--- config.mk ---
export PLATFORM = ihp-sg13g2
export DESIGN_NAME = gtfwizard_mac_tx_reset_sequencer
export DESIGN_NICKNAME = d
export VERILOG_FILES = /design/src/rtl/gtfwizard_mac_tx_rst_pkg.sv /design/src/rtl/gtfwizard_mac_sync_bit.sv /design/src/rtl/gtfwizard_mac_tx_reset_sequencer.sv
export SDC_FILE = /design/constraint.sdc
export NUM_CORES = 1
export LEC_CHECK = 0
export ABC_AREA = 1
export BUFFER_PORTS_ARGS = -buffer_cell sg13g2_buf_2
export CAP_MARGIN = 20
export CORE_UTILIZATION = 36
export CTS_BUF_LIST = sg13g2_buf_16
export CTS_CLUSTER_DIAMETER = 200
export DETAILED_ROUTE_END_ITERATION = 12
export SLEW_MARGIN = 20
export SYNTH_ARGS = -nofsm -noshare
export SYNTH_HDL_FRONTEND = slang
export SYNTH_SLANG_ARGS = --single-unit
--- constraint.sdc ---
create_clock -name FREERUN_CLK -period 4.3 [get_ports FREERUN_CLK]
set_input_delay 0.645 -clock FREERUN_CLK [delete_from_list [all_inputs] [get_ports FREERUN_CLK]]
set_output_delay 0.645 -clock FREERUN_CLK [all_outputs]
set_load 0.01 [all_outputs]
--- src/rtl/gtfwizard_mac_tx_rst_pkg.sv ---
// Shared types and helpers for the GTF TX reset sequencer: state encoding,
// per-state reset-pin levels and the shared wait-counter width.
package gtfwizard_mac_tx_rst_pkg;

    typedef enum logic [2:0] {
        ST_PWR_WAIT  = 3'd0,
        ST_PISO_REL  = 3'd1,
        ST_RST_HOLD  = 3'd2,
        ST_PMA_HOLD  = 3'd3,
        ST_WAIT_DONE = 3'd4,
        ST_DONE      = 3'd5,
        ST_FAIL      = 3'd6
    } tx_state_e;

    // Bit order is {GTTXRESET, TXPMARESET, TXPISOPD}
    localparam logic [2:0] OUT_PWR_WAIT  = 3'b101;
    localparam logic [2:0] OUT_PISO_REL  = 3'b100;
    localparam logic [2:0] OUT_RST_HOLD  = 3'b100;
    localparam logic [2:0] OUT_PMA_HOLD  = 3'b010;
    localparam logic [2:0] OUT_WAIT_DONE = 3'b000;
    localparam logic [2:0] OUT_DONE      = 3'b000;
    localparam logic [2:0] OUT_FAIL      = 3'b100;

    function automatic logic [2:0] state_outputs(input tx_state_e s);
        logic [2:0] o;
        case (s)
            ST_PWR_WAIT:  o = OUT_PWR_WAIT;
            ST_PISO_REL:  o = OUT_PISO_REL;
            ST_RST_HOLD:  o = OUT_RST_HOLD;
            ST_PMA_HOLD:  o = OUT_PMA_HOLD;
            ST_WAIT_DONE: o = OUT_WAIT_DONE;
            ST_DONE:      o = OUT_DONE;
            ST_FAIL:      o = OUT_FAIL;
            default:      o = OUT_PWR_WAIT;
        endcase
        return o;
    endfunction

    function automatic int cnt_width(input int a, input int b, input int c);
        int m;
        m = (a > b) ? a : b;
        m = (m > c) ? m : c;
        return $clog2(m + 1);
    endfunction

endpackage

--- src/rtl/gtfwizard_mac_sync_bit.sv ---
// Single-bit multi-flop synchronizer into the free-running clock domain.
// Kept as discrete flops so the tools neither merge them nor map them to SRLs.
module gtfwizard_mac_sync_bit #(
    parameter int C_SYNC_STAGES = 3
) (
    input  logic clk,
    input  logic rst_n,
    input  logic din,
    output logic dout
);

    (* ASYNC_REG = "TRUE", SHREG_EXTRACT = "NO" *)
    logic [C_SYNC_STAGES-1:0] sync_ff;

    always_ff @(posedge clk or negedge rst_n) begin
        if (!rst_n) begin
            sync_ff <= '0;
        end else begin
            sync_ff <= {sync_ff[C_SYNC_STAGES-2:0], din};
        end
    end

    assign dout = sync_ff[C_SYNC_STAGES-1];

endmodule

--- src/rtl/gtfwizard_mac_tx_reset_sequencer.sv ---
// GTF transmitter bring-up sequencer: power-good wait, PISO release, GTTXRESET
// hold/release, TXRESETDONE timeout with bounded retry, and user reset requests.
module gtfwizard_mac_tx_reset_sequencer
    import gtfwizard_mac_tx_rst_pkg::*;
#(
    parameter int C_SYNC_STAGES = 3,
    parameter int C_PISO_WAIT   = 16,
    parameter int C_RST_HOLD    = 32,
    parameter int C_TIMEOUT     = 4096,
    parameter int C_MAX_RETRY   = 3
) (
    input  logic                             FREERUN_CLK,
    input  logic                             FREERUN_RST_N,
    input  logic                             USER_GTPOWERGOOD,
    input  logic                             GT_TXRESETDONE,
    input  logic                             USER_TX_RESET_REQ,
    input  logic                             USER_TX_PMA_RESET_REQ,
    output logic                             USER_GTTXRESET,
    output logic                             USER_TXPMARESET,
    output logic                             USER_TXPISOPD,
    output logic                             TX_RESET_DONE,
    output logic                             TX_RESET_FAIL,
    output logic [$clog2(C_MAX_RETRY+1)-1:0] TX_RETRY_CNT
);

    localparam int CNT_W = cnt_width(C_PISO_WAIT, C_RST_HOLD, C_TIMEOUT);
    localparam int RTY_W = $clog2(C_MAX_RETRY + 1);

    // Each wait loads N-1 so the state lasts exactly N cycles before moving on
    localparam logic [CNT_W-1:0] LD_PISO = CNT_W'(C_PISO_WAIT - 1);
    localparam logic [CNT_W-1:0] LD_HOLD = CNT_W'(C_RST_HOLD - 1);
    localparam logic [CNT_W-1:0] LD_TMO  = CNT_W'(C_TIMEOUT - 1);
    localparam logic [RTY_W-1:0] RTY_MAX = RTY_W'(C_MAX_RETRY);

    logic             pg_s;
    logic             done_s;
    tx_state_e        state;
    tx_state_e        state_nxt;
    logic [CNT_W-1:0] cnt;
    logic [CNT_W-1:0] cnt_nxt;
    logic [RTY_W-1:0] retry;
    logic [RTY_W-1:0] retry_nxt;
    logic             reload;

    gtfwizard_mac_sync_bit #(.C_SYNC_STAGES(C_SYNC_STAGES)) u_sync_pg (
        .clk   (FREERUN_CLK),
        .rst_n (FREERUN_RST_N),
        .din   (USER_GTPOWERGOOD),
        .dout  (pg_s)
    );

    gtfwizard_mac_sync_bit #(.C_SYNC_STAGES(C_SYNC_STAGES)) u_sync_done (
        .clk   (FREERUN_CLK),
        .rst_n (FREERUN_RST_N),
        .din   (GT_TXRESETDONE),
        .dout  (done_s)
    );

    always_comb begin
        state_nxt = state;
        retry_nxt = retry;
        reload    = 1'b0;
        if (!pg_s) begin
            state_nxt = ST_PWR_WAIT;
            retry_nxt = '0;
        end else if (USER_TX_RESET_REQ && (state != ST_PWR_WAIT) && (state != ST_PISO_REL)) begin
            state_nxt = ST_RST_HOLD;
            retry_nxt = '0;
            reload    = 1'b1;
        end else if (USER_TX_PMA_RESET_REQ &&
                     (state inside {ST_WAIT_DONE, ST_DONE, ST_FAIL, ST_PMA_HOLD})) begin
            // PMA_HOLD is included so a held request keeps reloading the hold time
            state_nxt = ST_PMA_HOLD;
            retry_nxt = '0;
            reload    = 1'b1;
        end else begin
            case (state)
                ST_PWR_WAIT: state_nxt = ST_PISO_REL;
                ST_PISO_REL: begin
                    if (cnt == '0) begin
                        state_nxt = ST_RST_HOLD;
                        retry_nxt = '0;
                    end
                end
                ST_RST_HOLD, ST_PMA_HOLD: begin
                    if (cnt == '0) begin
                        state_nxt = ST_WAIT_DONE;
                    end
                end
                ST_WAIT_DONE: begin
                    // Reset-done is checked first so it wins a same-cycle timeout
                    if (done_s) begin
                        state_nxt = ST_DONE;
                    end else if (cnt == '0) begin
                        if (retry < RTY_MAX) begin
                            state_nxt = ST_RST_HOLD;
                            retry_nxt = retry + RTY_W'(1);
                        end else begin
                            state_nxt = ST_FAIL;
                        end
                    end
                end
                ST_DONE: begin
                    if (!done_s) begin
                        state_nxt = ST_RST_HOLD;
                        retry_nxt = '0;
                    end
                end
                ST_FAIL: state_nxt = ST_FAIL;
                default: state_nxt = ST_PWR_WAIT;
            endcase
        end
    end

    always_comb begin
        cnt_nxt = cnt;
        if ((state_nxt != state) || reload) begin
            case (state_nxt)
                ST_PISO_REL:              cnt_nxt = LD_PISO;
                ST_RST_HOLD, ST_PMA_HOLD: cnt_nxt = LD_HOLD;
                ST_WAIT_DONE:             cnt_nxt = LD_TMO;
                default:                  cnt_nxt = '0;
            endcase
        end else if (cnt != '0) begin
            cnt_nxt = cnt - CNT_W'(1);
        end
    end

    // Outputs are registered from the next state so they change on the same edge as the state
    always_ff @(posedge FREERUN_CLK or negedge FREERUN_RST_N) begin
        if (!FREERUN_RST_N) begin
            state           <= ST_PWR_WAIT;
            cnt             <= '0;
            retry           <= '0;
            USER_GTTXRESET  <= 1'b1;
            USER_TXPMARESET <= 1'b0;
            USER_TXPISOPD   <= 1'b1;
            TX_RESET_DONE   <= 1'b0;
            TX_RESET_FAIL   <= 1'b0;
        end else begin
            state <= state_nxt;
            cnt   <= cnt_nxt;
            retry <= retry_nxt;
            {USER_GTTXRESET, USER_TXPMARESET, USER_TXPISOPD} <= state_outputs(state_nxt);
            TX_RESET_DONE <= (state_nxt == ST_DONE);
            TX_RESET_FAIL <= (state_nxt == ST_FAIL);
        end
    end

    assign TX_RETRY_CNT = retry;

endmodule

==> results of run 1 <==
==> how the worst min path moves through the flow <==
stage,from,to,depth (start not counted)
2_1_floorplan,u_sync_done.sync_ff[0],u_sync_done.sync_ff[1],0
3_3_place_gp,u_sync_pg.sync_ff[0],u_sync_pg.sync_ff[1],0
3_5_place_dp,u_sync_pg.sync_ff[0],u_sync_pg.sync_ff[1],0
4_1_cts,u_sync_pg.sync_ff[1],u_sync_pg.sync_ff[2],0
5_1_grt,u_sync_done.sync_ff[0],u_sync_done.sync_ff[1],0
6_report,u_sync_pg.sync_ff[1],u_sync_pg.sync_ff[2],0
==> sequential cells by signal, summed over array words and instances, names as in the netlist <==
name / flops
cnt: 13
TX_RESET_DONE: 1
u_sync_done.sync_ff: 3
USER_TXPMARESET: 1
state: 3
USER_GTTXRESET: 1
USER_TXPISOPD: 1
u_sync_pg.sync_ff: 3
TX_RESET_FAIL: 1
TX_RETRY_CNT: 2
==> power by group <==
| part | total [mW] | switching, mW | internal (mW) |
|---|---|---|---|
| Sequential | 0.489 | 0.0259 | 0.463 |
| Clock | 0.403 | 0.0975 | 0.305 |
| Combinational | 0.300 | 0.175 | 0.125 |
==> final cells by class <==
type / count / area share [%]
Timing Repair Buffer: 17 / 4.40
Multi-Input combinational cell: 127 / 35.3
Clock inverter: 3 / 0.495
Inverter: 23 / 4.40
Sequential cell: 29 / 43.0
Clock buffer: 9 / 12.4
==> cells by family after synthesis <==
| kind of cell | synth area share, % |
|---|---|
| simple gates | 28.8 |
| buf+inv | 6.12 |
| compound gates | 8.75 |
| flops | 51.5 |
| xor+xnor | 4.74 |
==> per-layer routing <==
metal / vias to the layer above / track usage (%) / share of wire (%) / routed length (um)
Metal1: 665 / - / - / -
Metal5: - / 0 / 0 / 0
Metal4: 0 / 0 / 0.70 / 27
Metal2: 489 / 9.51 / 54 / 2080
Metal3: 6 / 6.54 / 45 / 1740
==> critical path, cell delays in order (launching register included) <==
cell	delay (ps)
dfrbpq_1	190
nor2_2	90
nand4_1	270
nor3_2	170
nand3_1	140
buf_1	170
nand3_1	70
nand3_1	70
nand2_1	120
xnor2_1	240
nand2_2	160
nor2_2	180
inv_2	70
nor2b_1	70
==> cells in the final DEF, fill, tap and decap left out, types with 8 or more instances in the layout <==
cell and count:
dfrbpq_1 29, nand3_1 13, inv_1 21, nor3_1 12, o21ai_1 10, xnor2_1 8, buf_16 9, buf_2 12
nand2_1 28, nor2_1 10, a21oi_1 14, nor2b_1 10
==> stage by stage <==
| stage | std cells | instance area [um^2] | worst slack, ps | util [%] |
|---|---|---|---|---|
| final | 208 | 3300 | 2180 | 45.7 |
| after global routing | 208 | 3300 | 1870 | 45.7 |
| after CTS | 208 | 3300 | 2160 | 45.7 |
| after detailed placement | 196 | 2880 | 2170 | 39.8 |
| after global placement | 196 | 2880 | 2230 | 39.8 |
| after floorplan | 181 | 2760 | 2520 | - |
==> flow_summary.ini, run 1 <==
[status]
run_status = finished, final reports clean

[cts]
clock_sinks = 29
cts_buffers = 9
ctsHoldBuffers = 0
cts_buffer_depth = 2
cts_tree = built
h-tree-depth = 3
cts_setup_buffers = 0
cts_root_buf = buf_16
clk_latency_ps = 160
clkTransAtPathRegs_ps = 20
cts_resized = 0

[global_route]
grt_usage_pct = 3.92
antenna_found_initial = 0
grt_max_degree = 9
grt_pass1_wl_um = 6470
gr-total-overflow = 0
first_global_vias = 1182

[worst_setup_path]
reg2reg_to = cnt[3]
cp-endpoint = cnt[3]
critPathKind = reg2reg
crit_required_ps = 4340
cp-startpoint = cnt[0]
reg2reg_depth = 13
r2r_start = cnt[0]
r2r_slack_ps = 2180
path_max_fanout = 8
critPathCaptureType = flip-flop
startpoint_type = flip-flop
critPathArrivalTime_ps = 2160

[floorplan]
die_width_um = 122
core_um2 = 7220
std_cell_rows = 22
tap_cells = 0
dieArea_um2 = 15000
io_pins = 13
die_height_um = 122
start_util_pct = 38.1

[pwr]
p_leak_nw = 269
p_per_area_nw_per_um2 = 361
power.total_mw = 1.19
vdd_ir_drop_max_mv = 1.48

[sta]
relSlewSlack_pct = 88.6
setup_tns_ps = 0
tightest_slew_ps = 286
slew_viol_final = 0
min_period_ps = 2120
setup_viol = 0
drv_fanout = 0
timing.fmax_mhz = 471
timing.hold.ws_ps = 189
min_period_over_period_pct = 49.4
finalClockSkew_ps = 2.14
hold_violations = 0
grt_setup_unrepaired = false

[synthesis]
syn_nets = 187
ys_seq_area_share_pct = 51.5
yosysTopAreaCellShare_pct = 51.5
synth_most_common_cell = dfrbpq_1
synth_warnings = 1
netlist_top_cells_count = 29 x dfrbpq_1, 28 x nand2_1, 18 x inv_1, 14 x a21oi_1, 13 x nand3_1
avgSynthCellArea_um2 = 15.2
synth.distinct_cells = 24
syn_inst = 181
syn_area_um2 = 2760
yosys-top-cells-area = dfrbpq_1 52%, nand2_1 7.4%, a21oi_1 4.6%
ys_ff_latch = 29
synth-main-ff-cell = dfrbpq_1
yosysTopAreaCell = dfrbpq_1

[worst_hold_path]
min_path_type = reg2reg

[final_layout]
nFillCells = 426
syn_to_final_growth_pct = 19.8
drive_gt1_share_pct = 16.8
nNetsFinal = 213
multi_input_area_um2 = 1170
register_area_um2 = 1420
diodes = 0

[placed_design]
hpwlAfterDp_um = 2900
port_buffers = 12
gp_congestion = 0.462

[route]
vias_per_cell = 5.58
wire_per_inst_um = 18.5
ant_nets = 0
firstDrtPassIters = 4
drt_wl_total_um = 3850
drc = 0
drtIter0Drc = 44
via_count = 1160

[run]
drv_cap = 0
(Power assumes the default switching activity.)
==> inputs of run 2 (changes only) <==
clock period = 2 ns   (was 4.3 ns; I/O delays follow)
==> flow_summary.ini, run 2 (same netlist as run 1, synthesis figures left out) <==
[route]
via_count = 1188
drc = 0
drt_wl_total_um = 4040
drtIter0Drc = 42
wire_per_inst_um = 18.5
firstDrtPassIters = 4
ant_nets = 0
vias_per_cell = 5.45

[pwr]
vdd_ir_drop_max_mv = 6.18
p_leak_nw = 261
power_frac_comb_pct = 26.1
p_clk_share_pct = 33.6
p_per_area_nw_per_um2 = 772
p_seq_share_pct = 40.3
swShare_pct = 25.4
switchingPower_uw = 665
internal-power_mw = 1.95

[global_route]
antenna_found_initial = 0
grt_usage_pct = 4.17
gr-total-overflow = 0
first_global_vias = 1223
grt_max_degree = 9
grt_pass1_wl_um = 6910

[worst_hold_path]
min_path_type = reg2reg

[worst_setup_path]
path_max_fanout = 7
crit_required_ps = 2030
critPathArrivalTime_ps = 1840
critPathCaptureType = flip-flop
critPathKind = reg2reg
startpoint_type = flip-flop

[final_layout]
nFillCells = 433
nNetsFinal = 223
largest_register_ffs = 13
top_register = cnt
final_cells = 218
layout_common_cells = 29 x dfrbpq_1, 28 x nand2_1, 21 x inv_1, 14 x a21oi_1, 14 x buf_1
final_common_cell = dfrbpq_1
drive_gt1_share_pct = 16.5
diodes = 0
register_area_um2 = 1420
utilization_pct = 46.8
multi_input_area_um2 = 1170
syn_to_final_growth_pct = 22.7

[cts]
cts_buffers = 9
cts_root_buf = buf_16
cts_buffer_depth = 2
clk_latency_ps = 160
h-tree-depth = 3
cts_tree = built
clkTransAtPathRegs_ps = 20
cts_resized = 0
clock_sinks = 29

[floorplan]
dieArea_um2 = 15000
die_width_um = 122
io_pins = 13
tap_cells = 0
die_height_um = 122
std_cell_rows = 22
start_util_pct = 38.1
core_um2 = 7220

[sta]
min_period_over_period_pct = 90.6
slew_viol_final = 0
finalClockSkew_ps = 3.53
drv_fanout = 0
min_period_ps = 1810
tightest_slew_ps = 230
setup_tns_ps = 0
relSlewSlack_pct = 90.8
final.setup.worst_slack_ps = 188
setup_viol = 0
hold_violations = 0
timing.fmax_mhz = 552

[run]
drv_cap = 0

[placed_design]
gp_congestion = 0.458
port_buffers = 12
hpwlAfterDp_um = 3050
dp_worst_setup_slack_ps = 119
placed_cells = 201

[status]
run_status = finished, final reports clean
[run 2: cell count changes in the layout (fill, tap and decap cells not counted), sizes merged]
cell / before / now
buf: 26 / 36
[run 2: worst paths after layout]
kind / cells past startpoint / to / slack [ps] / start
max: 16 / cnt[11] / 190 / cnt[1]
min: 0 / u_sync_done.sync_ff[2] / 190 / u_sync_done.sync_ff[1]
max reg2reg: 16 / cnt[11] / 190 / cnt[1]
min reg2reg: 0 / u_sync_done.sync_ff[2] / 190 / u_sync_done.sync_ff[1]
max in group asynchronous: 3 / cnt[12] / 1190 / FREERUN_RST_N
min in group asynchronous: 1 / cnt[9] / 320 / FREERUN_RST_N
[run 2: through the flow]
step,hold WS (ps),power [mW],cell area [um^2]
global placement,184,1.72,2910
CTS,189,2.61,3340
detailed placement,184,1.72,2910
floorplan,184,1.57,2760
finish,189,2.61,3380
global route,190,2.76,3380
[run 2: power by group through the flow]
stage | Sequential (mW) | Clock (mW) | Combinational, mW
floorplan | 1.05 | 0 | 0.526
CTS | 1.05 | 0.892 | 0.669
global placement | 1.06 | 0 | 0.663
finish | 1.05 | 0.878 | 0.681
global route | 1.06 | 0.923 | 0.771
detailed placement | 1.06 | 0 | 0.662
[run 2: layout make-up]
cell class                 instances  share of cell area (%)
sequential                        29                    42.0
timing repair buffer              27                    6.65
clock buffer                       9                    12.1
inverter                          23                    4.29
clock inverter                     3                   0.483
multi-input combinational        127                    34.5
[run 2: routing by layer]
metal	up-vias	part of all wire (%)	routed length (um)	track usage, %
Metal5	-	0	0	0
Metal4	0	0.42	17	0
Metal3	6	45	1800	6.96
Metal2	501	55	2220	10.1
Metal1	681	-	-	-
[run 2: what timing repair did]
action / 4_1_cts / 5_1_grt
endpoints found under the setup margin: 0 / 11
setup buffers: 0 / 5
endpoints found under the hold margin: 0 / 0
hold buffers: 0 / 0
[run 2: critical path: stages, from the launching register on]
cell      delay [ps]
dfrbpq_1         190
nor2_2           100
nand4_1          150
nor3_2           140
nand3_1          120
buf_4            110
nand2_1           50
nand2_2           50
nand3_1           60
nand2_2           90
inv_2             50
nor2_2            40
nor2_2           110
nand2_2          130
nor2_2           150
buf_1            110
a21oi_1           40
==> inputs of run 3 (changes only) <==
BUFFER_PORTS_ARGS = -buffer_cell sg13g2_buf_1   (was -buffer_cell sg13g2_buf_2)
CTS_BUF_LIST = sg13g2_buf_4 sg13g2_buf_8 sg13g2_buf_16   (was sg13g2_buf_16)
==> flow_summary.ini, run 3 (same netlist as run 1, synthesis figures left out) <==
[status]
run_status = finished, final reports clean

[final_layout]
syn_to_final_growth_pct = 13.3
utilization_pct = 43.2
final_common_cell = buf_1
top_register = cnt
final_cells = 223
drive_gt1_share_pct = 11.2
diodes = 0
nNetsFinal = 228
layout_common_cells = 31 x buf_1, 29 x dfrbpq_1, 28 x nand2_1, 21 x inv_1, 14 x a21oi_1
largest_register_ffs = 13

[floorplan]
start_util_pct = 38.1
core_um2 = 7220
std_cell_rows = 22
io_pins = 13
die_height_um = 122
die_width_um = 122
dieArea_um2 = 15000
tap_cells = 0

[sta]
setup_viol = 0
min_period_over_period_pct = 89.1
drv_fanout = 0
setup_tns_ps = 0
relSlewSlack_pct = 90.8
slew_viol_final = 0
timing.fmax_mhz = 561
hold_violations = 0
min_period_ps = 1780
grt_setup_unrepaired = false
tightest_slew_ps = 231
finalClockSkew_ps = 3.84

[placed_design]
placed_cells = 201
hpwlAfterDp_um = 3100
port_buffers = 12
gp_congestion = 0.458

[cts]
clkTransAtPathRegs_ps = 30
cts_buffers = 9
ctsHoldBuffers = 0
h-tree-depth = 3
cts_tree = built
clk_latency_ps = 220
clock_sinks = 29
cts_root_buf = buf_4
cts_buffer_depth = 2

[worst_setup_path]
r2r_slack_ps = 220
critPathArrivalTime_ps = 1880
reg2reg_depth = 16
critPathKind = reg2reg
reg2reg_to = cnt[11]
crit_required_ps = 2090
critPathCaptureType = flip-flop
r2r_start = cnt[1]
startpoint_type = flip-flop
path_max_fanout = 8

[global_route]
first_global_vias = 1163
gr-total-overflow = 0
antenna_found_initial = 0
grt_max_degree = 9
grt_pass1_wl_um = 6670
grt_usage_pct = 4.06

[pwr]
p_clk_share_pct = 14.8
p_leak_nw = 269
power_frac_comb_pct = 34.2
p_seq_share_pct = 51.0
p_per_area_nw_per_um2 = 660
power.total_mw = 2.06
swShare_pct = 28.8
vdd_ir_drop_max_mv = 3.22
internal-power_mw = 1.47
switchingPower_uw = 594

[route]
ant_nets = 0
vias_per_cell = 5.50
drt_wl_total_um = 4120
drtIter0Drc = 50
wire_per_inst_um = 18.5
drc = 0
firstDrtPassIters = 4
via_count = 1227

[worst_hold_path]
holdPathStages = 1
min_path_type = in2reg
whs_endpoint = u_sync_pg.sync_ff[0]
worstHoldStart = USER_GTPOWERGOOD

[run]
drv_cap = 0
run 3: cell count changes in the layout (fill, tap and decap cells not counted), sizes merged:
| cell | change |
|---|---|
| buf | +5 |
run 3: worst max-delay path by stage:
| stage | start | cells after the start | slack, ps | endpoint |
|---|---|---|---|---|
| after detailed placement | cnt[1] | 13 | 90 | cnt[2] |
| after CTS | cnt[1] | 13 | 80 | cnt[2] |
| after global routing | cnt[1] | 16 | 20 | cnt[6] |
| final | cnt[1] | 16 | 220 | cnt[11] |
| after floorplan | cnt[1] | 13 | 280 | cnt[0] |
| after global placement | cnt[1] | 15 | 180 | cnt[1] |
run 3: final cells by class:
class / count / area (um^2)
clock buffer: 9 / 131
clock inverter: 3 / 16.3
fill: 448 / 4100
inverter: 23 / 145
multi-input combinational: 127 / 1170
sequential: 29 / 1420
timing repair buffer: 32 / 240
run 3: per-stage QoR:
step                      instance area, um^2  hold WS, ps  worst slack, ps
after floorplan                          2760          184              278
after global placement                   2890          184              178
after detailed placement                 2890          184             94.9
after CTS                                3040          150             77.8
after global routing                     3120          126             15.7
final                                    3120          161              217
run 3: power by group through the flow:
stage / logic, mW / registers, mW / clock network (mW)
after floorplan: 0.526 / 1.05 / 0
after global routing: 0.799 / 1.06 / 0.348
final: 0.705 / 1.05 / 0.304
after global placement: 0.658 / 1.06 / 0
after detailed placement: 0.659 / 1.06 / 0
after CTS: 0.666 / 1.05 / 0.317
run 3: critical path, cell delays in order (launching register included):
cell	delay (ps)
dfrbpq_1	190
nor2_2	100
nand4_1	150
nor3_2	130
nand3_1	100
buf_4	100
nand2_1	40
nand2_2	50
nand3_1	60
nand2_2	90
inv_2	50
nor2_2	40
nor2_2	110
nand2_2	120
nor2_2	170
buf_1	110
a21oi_1	30
run 3: metal layers:
layer | track usage, % | wire length [um] | up-vias
Metal5 | 0 | 0 | -
Metal4 | 0 | 48 | 0
Metal3 | 6.47 | 1770 | 19
Metal2 | 10.2 | 2300 | 514
Metal1 | - | - | 694
run 3: timing repair:
item,in CTS,in global routing
setup endpoints to repair,0,11
setup buffers,0,10
gates resized for setup,0,1
